[src/rtl/rv_decode_stage.sv]
// rv_decode_stage: pipelined multi-lane RV32 instruction decode stage.
// Decodes LANES instructions per bundle into opcode, register indices, funct fields,
// shamt, a sign-extended immediate and an illegal flag. A registered output stage plus
// a one-entry skid buffer sustains full throughput under backpressure.
// Optional build macro: DECODE_RVM_EN -- when defined, OP with funct7=0000001 (RV32M)
// decodes as legal; otherwise it is flagged illegal.
module rv_decode_stage #(
    parameter int unsigned LANES = 2,
    parameter int unsigned SEQ_W = 8
) (
    input  logic                  clk,
    input  logic                  rst_n,
    input  logic                  in_valid,
    output logic                  in_ready,
    input  logic [LANES-1:0]      in_lane_vld,
    input  logic [32*LANES-1:0]   in_instr,
    output logic                  out_valid,
    input  logic                  out_ready,
    output logic [LANES-1:0]      out_lane_vld,
    output logic [7*LANES-1:0]    out_opcode,
    output logic [5*LANES-1:0]    out_rd,
    output logic [5*LANES-1:0]    out_rs1,
    output logic [5*LANES-1:0]    out_rs2,
    output logic [5*LANES-1:0]    out_shamt,
    output logic [3*LANES-1:0]    out_funct3,
    output logic [7*LANES-1:0]    out_funct7,
    output logic [32*LANES-1:0]   out_imm,
    output logic [LANES-1:0]      out_illegal,
    output logic [SEQ_W-1:0]      out_seq
);

    localparam logic [6:0] OpLui    = 7'b0110111;
    localparam logic [6:0] OpAuipc  = 7'b0010111;
    localparam logic [6:0] OpJal    = 7'b1101111;
    localparam logic [6:0] OpJalr   = 7'b1100111;
    localparam logic [6:0] OpBranch = 7'b1100011;
    localparam logic [6:0] OpLoad   = 7'b0000011;
    localparam logic [6:0] OpStore  = 7'b0100011;
    localparam logic [6:0] OpImm    = 7'b0010011;
    localparam logic [6:0] OpReg    = 7'b0110011;
    localparam logic [6:0] OpFence  = 7'b0001111;
    localparam logic [6:0] OpSystem = 7'b1110011;

    localparam logic [6:0] F7Base = 7'b0000000;
    localparam logic [6:0] F7Alt  = 7'b0100000;
    localparam logic [6:0] F7Mul  = 7'b0000001;

    // Decoded fields of a single lane.
    typedef struct packed {
        logic [6:0]  opcode;
        logic [4:0]  rd;
        logic [4:0]  rs1;
        logic [4:0]  rs2;
        logic [2:0]  funct3;
        logic [6:0]  funct7;
        logic [31:0] imm;
        logic        illegal;
    } lane_t;

    // One full decoded bundle, as held in the output register or the skid.
    typedef struct packed {
        logic [LANES-1:0]    lane_vld;
        logic [7*LANES-1:0]  opcode;
        logic [5*LANES-1:0]  rd;
        logic [5*LANES-1:0]  rs1;
        logic [5*LANES-1:0]  rs2;
        logic [5*LANES-1:0]  shamt;
        logic [3*LANES-1:0]  funct3;
        logic [7*LANES-1:0]  funct7;
        logic [32*LANES-1:0] imm;
        logic [LANES-1:0]    illegal;
        logic [SEQ_W-1:0]    seq;
    } bundle_t;

    typedef enum logic [1:0] {StEmpty, StOne, StFull} occ_e;

    occ_e             state_q, state_d;
    bundle_t          out_q, out_d;
    bundle_t          skid_q, skid_d;
    bundle_t          dec;
    logic [SEQ_W-1:0] seq_q, seq_d;
    logic             in_ready_q, in_ready_d;
    logic             out_valid_q, out_valid_d;
    logic             accept;
    logic             xfer;

    // Decode one instruction word; caller zeroes invalid lanes.
    function automatic lane_t decode_lane(input logic [31:0] ins);
        lane_t      d;
        logic [2:0] f3;
        logic [6:0] f7;
        d        = '0;
        f3       = ins[14:12];
        f7       = ins[31:25];
        d.opcode = ins[6:0];
        d.rd     = ins[11:7];
        d.rs1    = ins[19:15];
        d.rs2    = ins[24:20];
        d.funct3 = f3;
        d.funct7 = f7;
        case (ins[6:0])
            OpLui, OpAuipc: begin
                d.imm = {ins[31:12], 12'b0};
            end
            OpJal: begin
                d.imm = {{12{ins[31]}}, ins[19:12], ins[20], ins[30:21], 1'b0};
            end
            OpJalr: begin
                d.imm     = {{20{ins[31]}}, ins[31:20]};
                d.illegal = (f3 != 3'b000);
            end
            OpBranch: begin
                d.imm     = {{20{ins[31]}}, ins[7], ins[30:25], ins[11:8], 1'b0};
                d.illegal = (f3 == 3'b010) || (f3 == 3'b011);
            end
            OpLoad: begin
                d.imm     = {{20{ins[31]}}, ins[31:20]};
                d.illegal = (f3 == 3'b011) || (f3 == 3'b110) || (f3 == 3'b111);
            end
            OpStore: begin
                d.imm     = {{20{ins[31]}}, ins[31:25], ins[11:7]};
                d.illegal = (f3 > 3'b010);
            end
            OpImm: begin
                d.imm     = {{20{ins[31]}}, ins[31:20]};
                // Shift-immediates reuse funct7 as an encoding qualifier.
                d.illegal = ((f3 == 3'b001) && (f7 != F7Base)) ||
                            ((f3 == 3'b101) && (f7 != F7Base) && (f7 != F7Alt));
            end
            OpFence, OpSystem: begin
                d.imm = {{20{ins[31]}}, ins[31:20]};
            end
            OpReg: begin
                if (f7 == F7Base) begin
                    d.illegal = 1'b0;
                end else if (f7 == F7Alt) begin
                    // Only SUB and SRA exist in the alternate encoding.
                    d.illegal = !((f3 == 3'b000) || (f3 == 3'b101));
`ifdef DECODE_RVM_EN
                end else if (f7 == F7Mul) begin
                    d.illegal = 1'b0;
`else
                end else if (f7 == F7Mul) begin
                    d.illegal = 1'b1;
`endif
                end else begin
                    d.illegal = 1'b1;
                end
            end
            default: begin
                d.illegal = 1'b1;
            end
        endcase
        if (ins[1:0] != 2'b11) begin
            d.illegal = 1'b1;
        end
        return d;
    endfunction

    // Combinational decode of the incoming bundle, tagged with the current sequence value.
    always_comb begin
        lane_t l;
        dec          = '0;
        dec.lane_vld = in_lane_vld;
        dec.seq      = seq_q;
        for (int i = 0; i < LANES; i++) begin
            l = '0;
            if (in_lane_vld[i]) begin
                l = decode_lane(in_instr[32*i +: 32]);
            end
            dec.opcode[7*i +: 7]  = l.opcode;
            dec.rd[5*i +: 5]      = l.rd;
            dec.rs1[5*i +: 5]     = l.rs1;
            dec.rs2[5*i +: 5]     = l.rs2;
            dec.shamt[5*i +: 5]   = l.rs2;
            dec.funct3[3*i +: 3]  = l.funct3;
            dec.funct7[7*i +: 7]  = l.funct7;
            dec.imm[32*i +: 32]   = l.imm;
            dec.illegal[i]        = l.illegal;
        end
    end

    assign accept = in_valid && in_ready_q;
    assign xfer   = out_valid_q && out_ready;

    // Occupancy FSM: route decoded bundles into the output register or skid.
    always_comb begin
        state_d = state_q;
        out_d   = out_q;
        skid_d  = skid_q;
        seq_d   = seq_q;
        if (accept) begin
            seq_d = seq_q + SEQ_W'(1);
        end
        case (state_q)
            StEmpty: begin
                if (accept) begin
                    out_d   = dec;
                    state_d = StOne;
                end
            end
            StOne: begin
                if (accept && xfer) begin
                    out_d = dec;
                end else if (accept) begin
                    skid_d  = dec;
                    state_d = StFull;
                end else if (xfer) begin
                    state_d = StEmpty;
                end
            end
            StFull: begin
                if (xfer) begin
                    out_d   = skid_q;
                    state_d = StOne;
                end
            end
            default: begin
                state_d = StEmpty;
            end
        endcase
        in_ready_d  = (state_d != StFull);
        out_valid_d = (state_d != StEmpty);
    end

    // State, handshake and data registers; reset discards everything in flight.
    always_ff @(posedge clk or negedge rst_n) begin
        if (!rst_n) begin
            state_q     <= StEmpty;
            out_q       <= '0;
            skid_q      <= '0;
            seq_q       <= '0;
            in_ready_q  <= 1'b0;
            out_valid_q <= 1'b0;
        end else begin
            state_q     <= state_d;
            out_q       <= out_d;
            skid_q      <= skid_d;
            seq_q       <= seq_d;
            in_ready_q  <= in_ready_d;
            out_valid_q <= out_valid_d;
        end
    end

    assign in_ready     = in_ready_q;
    assign out_valid    = out_valid_q;
    assign out_lane_vld = out_q.lane_vld;
    assign out_opcode   = out_q.opcode;
    assign out_rd       = out_q.rd;
    assign out_rs1      = out_q.rs1;
    assign out_rs2      = out_q.rs2;
    assign out_shamt    = out_q.shamt;
    assign out_funct3   = out_q.funct3;
    assign out_funct7   = out_q.funct7;
    assign out_imm      = out_q.imm;
    assign out_illegal  = out_q.illegal;
    assign out_seq      = out_q.seq;

endmodule

[config.mk]
export PLATFORM = asap7
export DESIGN_NAME = rv_decode_stage
export DESIGN_NICKNAME = d
export VERILOG_FILES = /design/src/rtl/rv_decode_stage.sv
export SDC_FILE = /design/constraint.sdc
export NUM_CORES = 1
export LEC_CHECK = 0
export ABC_AREA = 1
export BUFFER_PORTS_ARGS = -buffer_cell BUFx2_ASAP7_75t_R
export CAP_MARGIN = 10
export CORE_ASPECT_RATIO = 0.5
export CORE_MARGIN = 1.5
export CORE_UTILIZATION = 50
export CORNER = TC
export CTS_CLUSTER_DIAMETER = 20
export DETAILED_ROUTE_END_ITERATION = 6
export MAX_ROUTING_LAYER = M5
export PLACE_DENSITY_LB_ADDON = 0.1
export SETUP_SLACK_MARGIN = 40.0
export SYNTH_ARGS = -nofsm -noshare
export SYNTH_HDL_FRONTEND = slang
export SYNTH_SLANG_ARGS = --single-unit
[constraint.sdc]
# times in ps, capacitances in fF
create_clock -name clk -period 320 [get_ports clk]
set_input_delay 48 -clock clk [delete_from_list [all_inputs] [get_ports clk]]
set_output_delay 48 -clock clk [all_outputs]
set_load 10 [all_outputs]
Word-level counts from Yosys, hierarchy flattened --
Index checks and enable logic that the tools add are counted.
Word-level totals: bits in registers 302, output and inout bits 152, word-level logic and storage cells 137
Operators by class: $add $sub $neg 1, $lt $le $gt $ge 2, eq/ne operators 46, multiplexer cells 22, bitwise gates (word level) 1, reduce and logical (&&, ||, !) cells 40
Operators by type and width (number):
- $mux W150 | 3
- $pmux W150 S3 | 1
- $pmux W32 S5 | 2
- $mux W65 | 2
- $eq A7 B6 Y1 const B | 8
- $eq A7 B7 Y1 const B | 8
- $eq A7 B5 Y1 const B | 4
- $reduce_or A5 Y1 | 4
- $eq A3 B3 Y1 const B | 6
- $eq A7 B2 Y1 const B | 2
- $eq A7 B4 Y1 const B | 2
- $logic_not A7 Y1 | 2
- $ne A7 B6 Y1 const B | 2
- $pmux W1 S7 | 2
- $reduce_bool A7 Y1 | 2
- $eq A3 B2 Y1 const B | 4
- $ne A2 B2 Y1 const B | 6
- $logic_or A1 B1 Y1 | 10
- $mux W2 | 5
- $logic_and A1 B1 Y1 | 9
- $reduce_bool A3 Y1 | 3
- $add A8 B1 Y8 const B | 1
- $eq A3 B1 Y1 const B | 2
- $gt A3 B2 Y1 const B | 2
- 12 further kinds | 20

Longest topological paths before layout --
Gate-level depths: netlist of the first run.
word-level depth 10, depth in mapped cells 11

Worst setup path after synthesis of the first run --
Ideal clock, no wire load.
path type reg2reg, from register out_valid_q (netlist: out_valid), to register out_q (netlist bit out_imm[33]), library setup time 26.6 ps, arrival time 292.5 ps, required time 293.4 ps, path slack 0.9 ps, cell stages (with the launch flop) 9, clock period less this slack 319.1 ps, path through DFFASRHQNx1 > INVx1 > AND2x2 > AO21x1 > AND2x4 > BUFx3 > BUFx3 > NOR2x1 > AOI21x1
Between the ends: cells in the longest elaborated chain, start to end 4, elaborated cells between the ends (all ways) 5, those cells by class eq/ne (2); reduce/logical (3)
RTL lines:
- start: declaration | line 83 | logic out_valid_q, out_valid_d;
- start signal: assignment | line 241 | out_valid_q <= out_valid_d;
- $logic_and A1 B1 Y1 (*) | line 184 | assign xfer = out_valid_q && out_ready;
- $logic_and A1 B1 Y1 | line 203 | if (accept && xfer) begin
- $ne A2 B2 Y1 (no line)
- $reduce_and A4 Y1 (no line) (*)
- end signal: assignment | line 237 | out_q <= out_d;
- end: declaration | line 78 | bundle_t out_q, out_d;
Every way passes the cells marked *; elsewhere a longest branch is shown, timed or not. A chain may end at the register's enable or synchronous reset.

Worst setup path in the final report of the first run --
from register in_ready_q (netlist: in_ready), to register out_q (netlist bit out_imm[14])
Between the ends: cells in the longest elaborated chain, start to end 4, elaborated cells between the ends (all ways) 5, those cells by class eq/ne (2); reduce/logical (3)
RTL lines:
- start: declaration | line 82 | logic in_ready_q, in_ready_d;
- start signal: assignment | line 240 | in_ready_q <= in_ready_d;
- $logic_and A1 B1 Y1 (*) | line 183 | assign accept = in_valid && in_ready_q;
- $logic_and A1 B1 Y1 | line 203
- $ne A2 B2 Y1 (no line)
- $reduce_and A4 Y1 (no line) (*)
Marks and branches as above.

==> results of run 1 <==
==> where the power goes <==
| part | leakage [nW] | switching (mW) | internal (mW) |
|---|---|---|---|
| Clock | 9.67 | 0.391 | 0.394 |
| Sequential | 46.3 | 0.368 | 1.68 |
| Combinational | 177 | 2.57 | 1.57 |
==> final cells by class <==
cell class,count,area share
Clock inverter,5,0.00156
Timing Repair Buffer,387,0.136
Tie cell,292,0.0428
Clock buffer,22,0.0197
Timing Repair inverter,1,0.000489
Multi-Input combinational cell,1094,0.380
Tap cell,143,0.0140
Sequential cell,292,0.371
Inverter,226,0.0347
==> worst max-delay path by stage <==
stage | cells past startpoint | slack [ps] | from | end
global route | 9 | 15 | in_ready | out_imm[14]
floorplan | 8 | 37 | out_valid | skid_q[114]
finish | 9 | 24 | in_ready | out_imm[14]
detailed placement | 11 | 0.3 | in_instr[3] | out_imm[21]
CTS | 9 | 31 | state_q[1] | out_imm[18]
global placement | 11 | 4 | in_instr[3] | out_imm[21]
==> cells in the final DEF (no fill, tap or decap), drive strengths merged <==
cell type and count:
NOR3 6, XOR2 9, AO22 1, INV 232, OAI22 31, AOI21 90
AND3 68, AOI211 4, OA21 33, OAI21 145, BUF 409, OA211 2
NAND2 77, NAND3 22, DFFASRHQN 292, AND4 2, AOI22 12, NOR2 216
AND2 51, OR2 5, OR3 69, AO32 1, AO21 250, TIEHI 292
==> timing repair <==
action                                 CTS  global route
setup endpoints to repair              161           202
gates cloned                             8            23
hold buffers                            32             1
setup buffers                           10            12
endpoints found under the hold margin   88             1
pin swaps                                7            35
==> metrics by stage <==
stage               worst slack [ps]  instance area [µm²]   util  cells  total power, mW
floorplan                       36.5                  257      -   2037             5.03
global placement                4.10                  275  0.573   2349             5.61
detailed placement             0.322                  275  0.573   2349             5.63
CTS                             31.1                  289  0.602   2426             6.61
global route                    14.6                  298  0.622   2462             7.18
finish                          23.9                  298  0.622   2462             6.97
==> tightest hold or removal path: cells and delay by family <==
family / cells / cell delay (ps)
simple gates: 1 / 19
compound gates: 1 / 18
buf+inv: 1 / 21
==> cells by family (layout without fill, tap and decap cells) <==
logic type,count (synthesis),in the layout,synth area share
flip-flops,292,292,0.454
other,1,292,0.000180
AND/OR/NAND/NOR,515,516,0.205
buffers and inverters,360,641,0.0874
AO/OA/AOI/OAI,569,569,0.247
XOR/XNOR,9,9,0.00593
==> registers in the layout, summed over array words and instances (netlist names), 6 cells and up <==
name,cells
out_seq,8
skid_q,140
out_funct7,14
out_rs1,10
out_imm,64
out_rs2,10
out_funct3,6
out_rd,10
seq_q,8
out_opcode,14
==> metal layers <==
metal	GRT usage	up-vias	wire length [µm]
M3	0.202	1261	2810
M5	0.0265	0	258
M7	-	-	0
M6	-	0	0
M4	0.0252	229	740
M1	-	6499	-
M2	0.280	10200	2460
==> qor.log, run 1 <==
[worst_setup_path] endpoint type of the worst setup path flip-flop
[synthesis] top cell type by total area after synthesis DFFASRHQNx1
[worst_setup_path] arrival time of data at the critical path endpoint 361 ps
[clocking] maximum buffer depth of the clock tree 3
[routing] final routed DRC violation total 0
[place] # port buffers 221
[clocking] Clock Sink Count 292
[place] global placement routability congestion 0.662
[synthesis] unique cell type count in the Yosys netlist 41
[clocking] CTS H-tree depth 1
[timing] final max-slew violation count 0
[timing] Total Negative Setup Slacks 0 ps
[timing] Fmax 3.38 GHz
[clocking] clock buffer count from CTS 16
[cells_and_area] Inserted Diodes 0
[place] dpl hpwl 4090 µm
[routing] detailed-route vias per instance 7.39
[clocking] CTS root buffer BUFx8
[synthesis] Seq/Total Area, Yosys 0.454
[cells_and_area] area occupied by registers 111 µm²
[worst_setup_path] launch point of the worst reg-to-reg path in_ready
[cells_and_area] number of nets in the layout 2380
[timing] final critical-path required period 296 ps
[synthesis] most frequent cells after synthesis DFFASRHQNx1 (292), AO21x1 (249), INVx1 (213)
[worst_setup_path] type of element launching the critical path flip-flop
[synthesis] top cells by area, synth DFFASRHQNx1 (45%), AO21x1 (8.9%), NOR2x1 (7.4%), OAI21x1 (6.9%), AOI21x1 (4.3%)
[synthesis] Seq cells post-synth 292
[routing] Avg WL per Cell 2.54 µm
[global_routing] remaining global-route overflow 0
[worst_setup_path] chain of cells forming the critical path NOR2x1 -> INVx1 -> OA21x2 -> INVx3 -> AND2x6 -> INVx8 -> BUFx12f -> AO21x1 -> OAI22x1
[floorplan] placement row count 57
[synthesis] post-synthesis cell area 244 µm²
[routing] via count 18200
[global_routing] maximum number of pins on one net before global-route repair 140
[worst_setup_path] Reg2Reg Capture Point out_imm[14]
[worst_setup_path] largest stage delay on the critical path 66 ps
[floorplan] width of the chip 34.2 µm
[clocking] clock edge transition at the registers on the reported setup and hold paths 20 ps
[timing] Hold Fails Final Rpt 0
[min_path] startpoint of the tightest hold check path in_instr[33]
[synthesis] syn avg cell area 0.140 µm²
[global_routing] Total Routing Usage GR 0.141
[timing] worst rel slew slack 0.416
[cells_and_area] fraction of final layout cells sized beyond drive strength 1 0.254
[timing] worst-case hold slack 3.35 ps
[timing] setup repair after global routing missed its margin yes
[synthesis] post-synthesis cell count 1746
[worst_setup_path] family with the most delay on the worst path buffers and inverters
[synthesis] share of Yosys cell area claimed by the top area cell type 0.454
[routing] wire length reported by the detailed router 6270 µm
[routing] TritonRoute pass-1 iters 4
[synthesis] library cell with the highest instance count after synthesis DFFASRHQNx1
[worst_setup_path] Worst path slowest cell DFFASRHQNx1
[synthesis] Synth Flop Type DFFASRHQNx1
[global_routing] vias in the first global route 15600
[worst_setup_path] endpoint required time on the critical path 385 ps
[timing] Layout Skew 9.06 ps
[cells_and_area] area growth from synthesis to final layout 22.5%
[timing] measured slew at the worst slew-check pin 187 ps
[worst_setup_path] worst path buffer plus inverter count 4
[synthesis] number of warnings printed during yosys synthesis 1
[floorplan] Boundary Pins 222
[floorplan] die outline area 637 µm²
[run_status] run status finished clean
[flow_run] number of maximum-capacitance constraint violations 0
[floorplan] core outline area 480 µm²
[min_path] number of instances on the worst hold path 3
[routing] First DRT Iteration DRCs 540
[clocking] clock latency on the worst-skew pair 88 ps
[worst_setup_path] r2r worst-path depth 9
[clocking] clock tree from TritonCTS done
[floorplan] starting utilization of the core area 0.508
[timing] final cycle utilization of the critical path 0.925
[power] leakage power 233 nW
[worst_setup_path] category of the critical setup timing path flip-flop to flip-flop
[min_path] Worst Hold Path EP skid_q[142]
[timing] total setup violations reported at the end of the flow 0
[cells_and_area] area used by multi-input combinational logic 113 µm²
[worst_setup_path] reg-to-reg setup timing slack 24 ps
[power] total power divided by cell area 23400 nW/µm²
[global_routing] first-pass GRT wire length 8930 µm
[routing] antenna violation net count after detailed routing 0
[synthesis] async set-or-reset flop fraction in the synthesized netlist 1.00
[floorplan] Vert. Die Dim 18.6 µm
[power] peak supply drop 8.37 mV
[cells_and_area] filler cell count in the final layout 2631
[min_path] worst hold path class input port to flip-flop
[worst_setup_path] peak fanout along the critical path 9
Power figures use the tool's default switching activity.
==> run 2: changes to the inputs <==
--- a/config.mk
+++ b/config.mk
@@ -8,7 +8,7 @@
 export ABC_AREA = 1
 export BUFFER_PORTS_ARGS = -buffer_cell BUFx2_ASAP7_75t_R
 export CAP_MARGIN = 10
-export CORE_ASPECT_RATIO = 0.5
+export CORE_ASPECT_RATIO = 1.2
 export CORE_MARGIN = 1.5
 export CORE_UTILIZATION = 50
 export CORNER = TC
@@ -16,7 +16,7 @@
 export DETAILED_ROUTE_END_ITERATION = 6
 export MAX_ROUTING_LAYER = M5
 export PLACE_DENSITY_LB_ADDON = 0.1
-export SETUP_SLACK_MARGIN = 40.0
 export SYNTH_ARGS = -nofsm -noshare
 export SYNTH_HDL_FRONTEND = slang
 export SYNTH_SLANG_ARGS = --single-unit
+export TNS_END_PERCENT = 100
==> run 2 against run 1 <==
Effect of this change:
- die area decreased by 1.2%
- via count is 5.0% lower
- sequential share of layout area rose by 2.0 points
- clock power shrank 2%
- clock skew down 0.16 ps
- global-route usage is 0.31 points lower
- first-iteration DRC count shrank 26%
- highest routed layer unchanged
==> qor.log, run 2 (synthesized netlist as in run 1, its figures left out) <==
[floorplan] placement row count 89 [+56%]
[timing] final critical-path required period 308 ps [+11.7 ps]
[global_routing] vias in the first global route 15500 [-0.19%]
[worst_setup_path] r2r worst-path depth 9 [unchanged]
[run_status] run status finished clean
[timing] post-route setup slack 12.2 ps [-11.7 ps]
[clocking] CTS root buffer BUFx8
[power] leakage power 201 nW [-14%]
[worst_setup_path] endpoint required time on the critical path 387 ps [+2 ps]
[worst_setup_path] critical path capture point out_opcode[3]
[clocking] CTS H-tree depth 1 [unchanged]
[cells_and_area] fraction of final layout cells sized beyond drive strength 1 0.218 [-0.0362]
[routing] TritonRoute pass-1 iters 4 [unchanged]
[cells_and_area] area growth from synthesis to final layout 16.2%
[power] Internal Pwr Total 3.23 mW [-11%]
[global_routing] Total Routing Usage GR 0.138 [-0.00311]
[timing] Total Negative Setup Slacks 0 ps [unchanged]
[clocking] clock edge transition at the registers on the reported setup and hold paths 17 ps [-2 ps]
[worst_setup_path] launching element of the worst setup path state_q[1]
[clocking] Clock Sink Count 292 [unchanged]
[cells_and_area] most frequent cells in the layout DFFASRHQNx1 (292), TIEHIx1 (292), BUFx2 (251), AO21x1 (249), INVx1 (213)
[power] share of total power consumed by net switching 0.492 [+0.0148]
[timing] worst rel slew slack 0.401 [-0.0147]
[timing] final max-slew violation count 0 [unchanged]
[routing] detailed-route vias per instance 7.12 [-3.7%]
[worst_setup_path] type of element launching the critical path flip-flop
[power] total net switching power 3.13 mW [-6.0%]
[timing] Hold Fails Final Rpt 0 [unchanged]
[worst_setup_path] arrival time of data at the critical path endpoint 375 ps [+14 ps]
[floorplan] Boundary Pins 222 [unchanged]
[place] placed standard-cell area 274 µm² [-0.17%]
[worst_setup_path] reg-to-reg setup timing slack 12 ps [-12 ps]
[routing] wire length reported by the detailed router 5660 µm [-9.6%]
[timing] final cycle utilization of the critical path 0.962 [+0.0365]
[clocking] maximum buffer depth of the clock tree 3 [unchanged]
[flow_run] number of maximum-capacitance constraint violations 0 [unchanged]
[global_routing] first-pass GRT wire length 8730 µm [-2.3%]
[power] share of power burned in registers 0.320 [+0.026]
[cells_and_area] number of nets in the layout 2311 [-2.9%]
[min_path] number of instances on the worst hold path 3 [unchanged]
[timing] Fmax 3.25 GHz [-3.8%]
[clocking] clock latency on the worst-skew pair 87 ps [about the same]
[floorplan] core outline area 483 µm² [+0.67%]
[cells_and_area] flip-flop count of the largest register after layout 140 [unchanged]
[clocking] clock buffer count from CTS 17 [+1]
[floorplan] die outline area 629 µm² [-1.2%]
[cells_and_area] Inserted Diodes 0 [unchanged]
[timing] measured slew at the worst slew-check pin 192 ps [+4.69 ps]
[worst_setup_path] peak fanout along the critical path 40 [+31]
[timing] Layout Skew 8.90 ps [-0.163 ps]
[power] total power divided by cell area 22500 nW/µm² [-3.8%]
[place] # port buffers 221 [unchanged]
[place] global placement routability congestion 0.632 [-4.6%]
[global_routing] maximum number of pins on one net before global-route repair 124 [-11%]
[power] portion of total power attributed to combinational logic 0.559 [-0.035]
[place] Place WS 1.59 ps [+1.26 ps]
[floorplan] width of the chip 23.1 µm [-32%]
[worst_setup_path] category of the critical setup timing path flip-flop to flip-flop
[routing] Avg WL per Cell 2.33 µm [-8.4%]
[min_path] worst hold path class input port to flip-flop
[power] post-route total power 6.36 mW [-8.8%]
[floorplan] Vert. Die Dim 27.2 µm [+46%]
[worst_setup_path] launch point of the worst reg-to-reg path state_q[1]
[power] Clk network pwr share 0.120 [+0.007]
[worst_setup_path] Reg2Reg Capture Point out_opcode[3]
[worst_setup_path] endpoint type of the worst setup path flip-flop
[place] dpl hpwl 4080 µm [-0.33%]
[routing] antenna violation net count after detailed routing 0 [unchanged]
[routing] final routed DRC violation total 0 [unchanged]
[cells_and_area] area of all placed cells without fillers 283 µm² [-5.2%]
[routing] via count 17300 [-5.0%]
[floorplan] starting utilization of the core area 0.505 [-0.00336]
[timing] setup repair after global routing missed its margin no
[routing] First DRT Iteration DRCs 398 [-26%]
[clocking] clock tree from TritonCTS done
[timing] total setup violations reported at the end of the flow 0 [unchanged]
[global_routing] remaining global-route overflow 0 [unchanged]
[power] peak supply drop 8.81 mV [+5.3%]
[cells_and_area] register ranked first by flip-flop count skid_q
[cells_and_area] fin util 0.586 [-0.0362]
-- run 2: cell count changes in the layout (fill, tap and decap cells not counted), moves of 5 or more --
cell     change
BUFx12f     -32
BUFx16f      -7
BUFx3       -10
BUFx4        -5
NOR2x1      +26
NOR2x2      -26
-- run 2: routing by layer --
| layer | vias up | wire length (µm) | global-route usage |
|---|---|---|---|
| M6 | 0 | 0 | - |
| M7 | - | 0 | - |
| M3 | 1007 | 2730 | 0.210 |
| M5 | 0 | 170 | 0.0210 |
| M1 | 6361 | - | - |
| M4 | 140 | 507 | 0.0190 |
| M2 | 9784 | 2260 | 0.269 |
-- run 2: metrics by stage --
stage	cells	hold slack, ps
CTS	2426	0.586
detailed placement	2371	56.2
finish	2428	2.11
global placement	2371	55.8
global route	2428	0.213
floorplan	2037	26.8
-- run 2: how the worst min path moves through the flow --
stage,start,end,slack (ps)
3_3_place_gp,skid_q[14],skid_q[14],56
2_1_floorplan,rst_n,in_ready,27
5_1_grt,in_instr[34],skid_q[143],0.2
6_report,in_instr[34],skid_q[143],2
4_1_cts,in_instr[34],skid_q[143],0.6
3_5_place_dp,skid_q[42],skid_q[42],56
-- run 2: timing repair --
action | CTS | global route
gates resized for setup | 0 | 1
hold buffers | 27 | 1
hold endpoints to repair | 59 | 1
setup buffers | 0 | 1
endpoints found under the setup margin | 0 | 36
-- run 2: critical path, stage by stage, from the launching register on --
cell	delay, ps
DFFASRHQNx1	73
BUFx3	30
INVx1	12
OA21x2	23
INVx2	8
AND2x4	23
BUFx6f	26
BUFx10	40
NOR2x1	18
AO21x1	19
-- run 2: final cells by class --
| class | count | area (µm²) |
|---|---|---|
| clock inverters | 5 | 0.467 |
| tie cells | 292 | 12.8 |
| fillers | 2693 | 200 |
| flip-flops and latches | 292 | 111 |
| clock buffers | 23 | 5.79 |
| multi-input cells | 1093 | 112 |
| inverters | 226 | 10.2 |
| repair buffers | 319 | 26.2 |
| well taps | 178 | 5.19 |
-- run 2: power by group through the flow --
stage,clock (mW),sequential [mW],combinational [mW]
global placement,0,2.06,3.53
CTS,0.775,2.04,3.57
global route,0.804,2.06,3.70
finish,0.766,2.04,3.56
detailed placement,0,2.06,3.56
floorplan,0,2.00,2.98
==> run 3: changes to the inputs <==
--- a/config.mk
+++ b/config.mk
@@ -16,6 +16,7 @@
 export DETAILED_ROUTE_END_ITERATION = 6
 export MAX_ROUTING_LAYER = M5
 export PLACE_DENSITY_LB_ADDON = 0.1
+export REMOVE_ABC_BUFFERS = 1
 export SYNTH_ARGS = -nofsm -noshare
 export SYNTH_HDL_FRONTEND = slang
 export SYNTH_SLANG_ARGS = --single-unit
==> run 3 against run 2 <==
Effect of this change:
- register-to-register slack got worse by 7 ps
- largest cell class unchanged
- final cell count increased by 0.66%
- sequential cell count unchanged
- die area unchanged
- non-clock buffer count is 15 higher
- critical endpoint is now out_opcode[6]
- sequential power about the same
==> qor.log, run 3 (synthesized netlist as in run 1, its figures left out) <==
[clocking] Clock Sink Count 292 [unchanged]
[cells_and_area] area occupied by registers 111 µm² [unchanged]
[routing] wire length reported by the detailed router 5720 µm [+0.97%]
[cells_and_area] number of nets in the layout 2326 [+0.65%]
[timing] final cycle utilization of the critical path 0.985 [+0.0231]
[timing] Total Negative Setup Slacks 0 ps [unchanged]
[timing] setup repair after global routing missed its margin yes
[timing] Layout Skew 7.53 ps [-1.37 ps]
[routing] TritonRoute pass-1 iters 4 [unchanged]
[floorplan] Boundary Pins 222 [unchanged]
[routing] First DRT Iteration DRCs 420 [+5.5%]
[routing] antenna violation net count after detailed routing 0 [unchanged]
[place] number of placed cells counting well taps 2386 [+0.63%]
[power] Internal Pwr Total 3.30 mW [+2.3%]
[power] total power divided by cell area 22500 nW/µm² [+0.15%]
[cells_and_area] Inserted Diodes 0 [unchanged]
[global_routing] maximum number of pins on one net before global-route repair 140 [+13%]
[timing] Hold Fails Final Rpt 0 [unchanged]
[run_status] run status finished clean
[worst_setup_path] peak fanout along the critical path 123 [+210%]
[floorplan] starting utilization of the core area 0.505 [unchanged]
[global_routing] remaining global-route overflow 0 [unchanged]
[routing] Avg WL per Cell 2.34 µm [+0.31%]
[place] placed standard-cell area 276 µm² [+0.71%]
[clocking] clock latency on the worst-skew pair 86 ps [about the same]
[clocking] clock edge transition at the registers on the reported setup and hold paths 17 ps [about the same]
[cells_and_area] flip-flop count of the largest register after layout 140 [unchanged]
[cells_and_area] filler cell count in the final layout 2682 [-0.41%]
[routing] via count 17400 [+0.63%]
[cells_and_area] area growth from synthesis to final layout 17.4%
[floorplan] placement row count 89 [unchanged]
[routing] final routed DRC violation total 0 [unchanged]
[worst_setup_path] endpoint type of the worst setup path flip-flop
[clocking] clock buffer count from CTS 17 [unchanged]
[place] global placement routability congestion 0.612 [-3.1%]
[timing] worst rel slew slack 0.295 [-0.106]
[min_path] worst hold path class input port to flip-flop
[floorplan] width of the chip 23.1 µm [unchanged]
[cells_and_area] fraction of final layout cells sized beyond drive strength 1 0.224 [+0.00596]
[floorplan] die outline area 629 µm² [unchanged]
[cells_and_area] area used by multi-input combinational logic 112 µm² [about the same]
[power] share of total power consumed by net switching 0.487 [-0.00562]
[timing] Fmax 3.17 GHz [-2.3%]
[worst_setup_path] category of the critical setup timing path flip-flop to flip-flop
[power] peak supply drop 8.21 mV [-6.8%]
[timing] final max-slew violation count 0 [unchanged]
[global_routing] first-pass GRT wire length 8820 µm [+1.1%]
[timing] measured slew at the worst slew-check pin 226 ps [+33.9 ps]
[cells_and_area] most frequent cells in the layout DFFASRHQNx1 (292), TIEHIx1 (292), AO21x1 (249), BUFx2 (248), INVx1 (213)
[global_routing] Total Routing Usage GR 0.140 [+0.00180]
[power] post-route total power 6.44 mW [+1.2%]
[routing] detailed-route vias per instance 7.12 [about the same]
[place] dpl hpwl 4000 µm [-1.9%]
[floorplan] core outline area 483 µm² [unchanged]
[power] total net switching power 3.13 mW [about the same]
[cells_and_area] area of all placed cells without fillers 286 µm² [+1.1%]
[clocking] postcts setup bufs 0 [unchanged]
[cells_and_area] register ranked first by flip-flop count skid_q
[power] share of power burned in registers 0.317 [-0.003]
[power] portion of total power attributed to combinational logic 0.555 [-0.004]
[floorplan] Vert. Die Dim 27.2 µm [unchanged]
[clocking] maximum buffer depth of the clock tree 3 [unchanged]
[clocking] CTS H-tree depth 1 [unchanged]
[timing] total setup violations reported at the end of the flow 0 [unchanged]
[clocking] clock tree from TritonCTS done
[worst_setup_path] arrival time of data at the critical path endpoint 379 ps [+4 ps]
[power] Clk network pwr share 0.128 [+0.008]
[place] # port buffers 221 [unchanged]
[flow_run] number of maximum-capacitance constraint violations 0 [unchanged]
[worst_setup_path] endpoint required time on the critical path 384 ps [-3 ps]
[timing] final critical-path required period 315 ps [+7.38 ps]
[global_routing] vias in the first global route 15900 [+2.6%]
[clocking] CTS root buffer BUFx8
[cells_and_area] Cell Count, Final, Fillers Out 2444 [+0.66%]
[worst_setup_path] type of element launching the critical path flip-flop
[power] leakage power 207 nW [+3.1%]
[run 3: worst paths after layout]
path	from	to	slack [ps]	depth (start not counted)
worst max register to register	state_q[1]	out_opcode[6]	5	5
worst min-delay path	in_instr[10]	skid_q[127]	5	3
worst max-delay path	state_q[1]	out_opcode[6]	5	5
worst min register to register	skid_q[44]	skid_q[44]	55	1
max in group asynchronous	rst_n	skid_q[138]	180	5
min in group asynchronous	rst_n	out_opcode[5]	16	4
[run 3: routing by layer]
metal	routed length (µm)	track usage	vias to the layer above
M4	484	0.0193	114
M7	0	-	-
M5	136	0.0179	0
M6	0	-	0
M2	2150	0.253	9938
M3	2940	0.232	958
M1	-	-	6391
[run 3: timing repair]
action	in CTS	in global routing
gates resized for setup	1	4
hold endpoints to repair	70	3
pin swaps	0	3
hold buffers	25	3
endpoints found under the setup margin	1	30
cloned	0	1
[run 3: cell type report]
type,count,area share
sequential,292,0.387
clock inverter,3,0.000816
tap,178,0.0182
multi-input combinational,1093,0.390
tie,292,0.0447
timing repair buffer,334,0.0994
inverter,226,0.0358
clock buffer,26,0.0237
[run 3: power groups by stage]
stage | registers (mW) | clock network [mW] | logic (mW)
after floorplan | 2.01 | 0 | 2.88
after global placement | 2.05 | 0 | 3.54
after detailed placement | 2.06 | 0 | 3.57
after CTS | 2.04 | 0.836 | 3.58
after global routing | 2.07 | 0.866 | 3.72
final | 2.04 | 0.826 | 3.57
[run 3: through the flow]
stage | hold slack (ps) | utilization | setup WS (ps)
2_1_floorplan | 26.8 | - | -916
3_3_place_gp | 55.8 | 0.573 | 7.92
3_5_place_dp | 56.1 | 0.573 | -0.261
4_1_cts | 0.0139 | 0.591 | 0.625
5_1_grt | 0.588 | 0.592 | -4.51
6_report | 4.51 | 0.592 | 4.86
[run 3: critical path, cell delays in order (launching register included)]
cell	delay (ps)
DFFASRHQNx1	80
NOR2x2	30
BUFx24	43
OR3x1	59
OAI21x1	10
AO21x1	24
